--- src/rtl/pipe_lr_if.sv ---
// pipe_lr_if: valid/ready/data handshake bundle for pipe_lr.
// The master drives vld/data and observes rdy; the slave does the reverse.
interface pipe_lr_if #(
   parameter int unsigned DW = 32
);
   logic          vld;
   logic          rdy;
   logic [DW-1:0] data;

   modport master (
      output vld,
      output data,
      input  rdy
   );

   modport slave (
      input  vld,
      input  data,
      output rdy
   );
endinterface

--- src/rtl/pipe_lr.sv ---
// pipe_lr: DEPTH-stage valid/ready pipeline register with flush and reset value.
// Empty stages always accept, so stalls squeeze out bubbles instead of
// stalling the whole pipe. Stage DEPTH-1 drives the outputs. DEPTH: 1..8.
module pipe_lr #(
   parameter int unsigned   DW      = 32,
   parameter int unsigned   DEPTH   = 2,
   parameter logic [DW-1:0] RST_VAL = '0
) (
   input  logic                         clk,
   input  logic                         rst,
   input  logic                         i_flush,
   pipe_lr_if.slave                     i_in,
   pipe_lr_if.master                    o_out,
   output logic [$clog2(DEPTH+1)-1:0]   o_count
);

   localparam int unsigned CW = $clog2(DEPTH + 1);

   logic [DEPTH-1:0] r_v;
   logic [DW-1:0]    r_d [DEPTH];
   logic [CW-1:0]    r_cnt;

   logic [DEPTH-1:0] w_rdy;
   logic [DEPTH-1:0] w_src_v;
   logic [DW-1:0]    w_src_d [DEPTH];
   logic [DEPTH-1:0] w_ld;
   logic [DEPTH-1:0] w_v_nxt;
   logic [CW-1:0]    w_cnt_nxt;

   // Ready chain: a stage can take a beat when empty or when its occupant moves on.
   always_comb begin
      w_rdy = '0;
      w_rdy[DEPTH-1] = ~r_v[DEPTH-1] | o_out.rdy;
      for (int i = int'(DEPTH) - 2; i >= 0; i--) begin
         w_rdy[i] = ~r_v[i] | w_rdy[i+1];
      end
   end

   // Source of each stage: upstream port for stage 0, the previous stage otherwise.
   always_comb begin
      w_src_v    = '0;
      w_src_v[0] = i_in.vld;
      w_src_d[0] = i_in.data;
      for (int i = 1; i < int'(DEPTH); i++) begin
         w_src_v[i] = r_v[i-1];
         w_src_d[i] = r_d[i-1];
      end
   end

   // Next valid bits, data load enables and registered occupancy.
   always_comb begin
      w_v_nxt   = r_v;
      w_ld      = '0;
      w_cnt_nxt = '0;
      for (int i = 0; i < int'(DEPTH); i++) begin
         if (w_rdy[i] && !i_flush) begin
            w_v_nxt[i] = w_src_v[i];
            // Data only moves with a valid beat; bubbles leave the register untouched.
            w_ld[i]    = w_src_v[i];
         end
      end
      if (i_flush) begin
         w_v_nxt = '0;
      end
      for (int i = 0; i < int'(DEPTH); i++) begin
         w_cnt_nxt = w_cnt_nxt + CW'(w_v_nxt[i]);
      end
   end

   // Stage state; reset wins over flush and any handshake.
   always_ff @(posedge clk) begin
      if (rst) begin
         r_v   <= '0;
         r_cnt <= '0;
         for (int i = 0; i < int'(DEPTH); i++) begin
            r_d[i] <= RST_VAL;
         end
      end else begin
         r_v   <= w_v_nxt;
         r_cnt <= w_cnt_nxt;
         for (int i = 0; i < int'(DEPTH); i++) begin
            if (w_ld[i]) begin
               r_d[i] <= w_src_d[i];
            end
         end
      end
   end

   // Flush blocks new input; an output transfer in the flush cycle still completes.
   assign i_in.rdy   = w_rdy[0] & ~i_flush;
   assign o_out.vld  = r_v[DEPTH-1];
   assign o_out.data = r_d[DEPTH-1];
   assign o_count    = r_cnt;

endmodule

--- src/flat_wrapper.sv ---
// flat-port wrapper written by rule: the top's interface ports become plain ports
module pipe_lr_flat 
#(
   parameter int unsigned   DW      = 32,
   parameter int unsigned   DEPTH   = 2,
   parameter logic [DW-1:0] RST_VAL = '0
)
  (clk, rst, i_flush, o_count, i_in_vld, i_in_data, i_in_rdy, o_out_vld, o_out_data, o_out_rdy);
  pipe_lr_if #(.DW(DW)) i_in_i ();
  pipe_lr_if #(.DW(DW)) o_out_i ();
  input  logic clk;
  input  logic rst;
  input  logic i_flush;
  output logic [$clog2(DEPTH+1)-1:0] o_count;
  input wire logic [$bits(i_in_i.vld)-1:0] i_in_vld;
  input wire logic [$bits(i_in_i.data)-1:0] i_in_data;
  output wire logic [$bits(i_in_i.rdy)-1:0] i_in_rdy;
  output wire logic [$bits(o_out_i.vld)-1:0] o_out_vld;
  output wire logic [$bits(o_out_i.data)-1:0] o_out_data;
  input wire logic [$bits(o_out_i.rdy)-1:0] o_out_rdy;
  assign i_in_i.vld = i_in_vld;
  assign i_in_i.data = i_in_data;
  assign i_in_rdy = i_in_i.rdy;
  assign o_out_vld = o_out_i.vld;
  assign o_out_data = o_out_i.data;
  assign o_out_i.rdy = o_out_rdy;
  pipe_lr #(.DW(DW), .DEPTH(DEPTH), .RST_VAL(RST_VAL)) u_core (.clk(clk), .rst(rst), .i_flush(i_flush), .i_in(i_in_i), .o_out(o_out_i), .o_count(o_count));
endmodule
--- config.mk ---
export PLATFORM = asap7
export DESIGN_NAME = pipe_lr_flat
export DESIGN_NICKNAME = d
export VERILOG_FILES = /design/src/rtl/pipe_lr_if.sv /design/src/rtl/pipe_lr.sv /design/src/flat_wrapper.sv
export SDC_FILE = /design/constraint.sdc
export NUM_CORES = 1
export LEC_CHECK = 0
export BUFFER_PORTS_ARGS = -buffer_cell BUFx2_ASAP7_75t_R
export CORE_AREA = 1 1 10.4 10.6
export CORNER = BC
export CTS_CLUSTER_SIZE = 10
export DETAILED_ROUTE_END_ITERATION = 8
export DIE_AREA = 0 0 11.4 11.6
export PLACE_DENSITY = 0.72
export SLEW_MARGIN = 20
export SYNTH_ARGS = -nofsm -noshare
export SYNTH_HDL_FRONTEND = slang
export SYNTH_SLANG_ARGS = --single-unit
--- constraint.sdc ---
# times in ps, capacitances in fF
create_clock -name clk -period 360 [get_ports clk]
set_input_delay 18 -clock clk [delete_from_list [all_inputs] [get_ports clk]]
set_output_delay 18 -clock clk [all_outputs]
set_load 10 [all_outputs]
==> results by group <==
Routing
  – WL/cell: around 1.4 um
  – Drt pass-1 iters: 2
  – M3 wire len: ~290 um
  – Starting DRT DRC Count: 55
  – Vias: between 2000 and 2500
  – Final WL: around 650 um
  – Remaining antenna violation count after routing: 0
  – DR WL M4: about 38 um
  – Post-detailed-route DRC marker count: 0
  – Via-to-Cell Ratio: ~5.5
  – M2 wire length: ~270 um

Cells and area
  – Synth-to-layout area growth: 26.8%
  – Fin nets: around 410
  – Ant diodes: 0
  – # fillers: between 400 and 500
  – Cell area after layout: about 50 sq um
  – Proportion of layout cells with a drive suffix above 1: 0.480

Clock network
  – CTS tree: done
  – Maximum root-to-sink buffer count: 2
  – PostCTS Resize Cnt: 0
  – Clock transition at the registers of the reported paths: 30 ps
  – Max H-tree Level: 3
  – Root buffer cell: BUFx2
  – CTS Buf Count: 9
  – Clock sink count: 68
  – Clk Latency, worst-skew pair: 46 ps

Die
  – Initial Util: 0.437
  – Cell row count: 35
  – DIE AREA: 132 sq um
  – IO Count: 73
  – Die height: around 12 um
  – Core box area: ~90 sq um
  – Die Wd: 11.4 um

Job
  – Max_cap viols: 0

STA
  – Maximum clock rate: just over 4 GHz
  – Worst hold slack: about 3.4 ps
  – Unrepaired setup endpoints after global routing: false
  – Setup TNS Final: 0 ps
  – Final Hold Viols: 0
  – Final Skew: around 4.1 ps
  – Tightest Pin Transition: roughly 150 ps
  – Fin. max-slew vios: 0
  – Final min period: between 200 and 250 ps
  – Count of final setup violators: 0
  – Slew headroom: 0.538
  – Fin crit share: 0.670
  – Final worst-path setup slack: 119 ps

GRT
  – GRT overflow: 0
  – First-pass GRT wire length: 1.08 mm
  – GRT Overall Usage: 0.0618
  – Number of global-route vias before repair: ~2500
  – Largest net degree at the start of global routing: 33

Placed design
  – Post-DP HPWL: roughly 420 um
  – Gpl congestion: between 0.4 and 0.5
  – Port-buffer cells: 72
  – Pre-CTS WS: roughly 130 ps
  – Dpl cell area: approximately 42 sq um

Power
  – Pwr/cell area: 12400 nW/um^2
  – Peak VDD IR: roughly 0.0046 V
  – Leak: 26.7 nW
  – Total Power: about 0.6 mW

Yosys
  – Synth unique cells: 22
  – Async S/R FF share, synth: 0
  – Synth Instances: 266
  – Register area share after synthesis: 0.514
  – #FFs+latches synth: slightly below 70
  – Top post-synthesis cells by area: DFFHQNx1 (51%), OAI22x1 (12%), INVx1 (7.9%)
  – Primary FF master, synth: DFFHQNx1
  – Top cells by count, synth: INVx1 (70), DFFHQNx1 (68), BUFx2 (32), OAI22x1 (32), AO22x1 (22)
  – Count leader, synth: INVx1
  – Synth warnings: 1
  – Cell Area, Synth: between 30 and 40 sq um
  – Syn Area/Cell: around 0.14 sq um
  – Post-synth top area share: 0.514
  – Cell taking the most area after synthesis: DFFHQNx1
  – Syn Nets: around 300

Worst hold path
  – Hold WC Path Type: input port to flop

Setup path
  – Crit path capture type: flop
  – Crit path kind: flop to flop
  – Data required time of the critical path: 393 ps
  – Crit path launch type: flop
  – Crit Path Max Fanout: 18
  – Worst EP arrival: between 200 and 300 ps

Run status
  – Status: completed
## layout make-up
type                    count  area, sq um  area share
flip-flops and latches     68         19.8       0.405
multi-input cells          81         11.1       0.226
repair buffers            146         10.7       0.220
inverters                  70         3.06      0.0626
well taps                  70         2.04      0.0417
clock buffers              12         1.76      0.0361
clock inverters             4        0.394     0.00805
## through the flow
| stage | std cells | util |
|---|---|---|
| after floorplan | 266 | - |
| after detailed placement | 364 | 0.471 |
| final | 451 | 0.554 |
| after global routing | 451 | 0.554 |
| after global placement | 364 | 0.471 |
| after CTS | 450 | 0.553 |
## final timing paths
path                                                         to                       startpoint  slack, ps  depth (start not counted)
worst max-delay path            u_core.r_d[0][46]$_SDFFCE_PN0P_         u_core.r_v[1]$_SDFF_PP0_        119                          4
worst min-delay path            u_core.r_d[0][19]$_SDFFCE_PN0P_                    i_in_data[19]          3                          4
worst max register to register  u_core.r_d[0][46]$_SDFFCE_PN0P_         u_core.r_v[1]$_SDFF_PP0_        119                          4
worst min register to register  u_core.r_d[0][63]$_SDFFCE_PN0P_  u_core.r_d[0][31]$_SDFFCE_PN0P_         34                          1
## power by group
part	internal [mW]	switching (mW)
clock network	0.135	0.116
logic	0.0304	0.0267
registers	0.294	0.00661
## timing repair
item / 4_1_cts / 5_1_grt
endpoints found under the hold margin: 36 / 1
setup endpoints to repair: 0 / 0
setup buffers: 0 / 0
hold buffers: 70 / 1
## critical path, stage by stage (launching register included)
cell      delay (ps)
DFFHQNx1          59
NOR2x2            16
OR4x1             77
BUFx6f            40
OAI22x1           15
## metal layers
metal	track usage	part of all wire	vias to the layer above
M5	0.0312	0.065	0
M4	0.0231	0.059	49
M2	0.132	0.42	1302
M1	-	-	1044
M6	0	0	0
M7	0	0	-
M3	0.118	0.45	101
## flip-flops by register name (all words and copies together) (netlist names)
signal / cells
u_core.o_count: 2
u_core.r_d: 64
u_core.r_v: 2
## logic make-up (layout without fill, tap and decap cells)
logic type / count (synthesis) / count (layout) / synth area share
and+or+nand+nor: 9 / 9 / 0.0276
buffers and inverters: 117 / 232 / 0.199
xor gates and xnor gates: 1 / 1 / 0.00416
DFF: 68 / 68 / 0.514
AOI/OAI and AO/OA: 71 / 71 / 0.255
## placed cells by master, fill, tap and decap left out, drive strengths merged
master	count
NOR3	1
AO21	1
OA31	1
BUF	158
XNOR2	1
INV	74
OA21	4
NOR2	4
AO22	32
DFFHQN	68
OR2	1
OR4	1
OA211	1
OAI22	32
AND2	1
AND3	1
(Power assumes the default switching activity.)
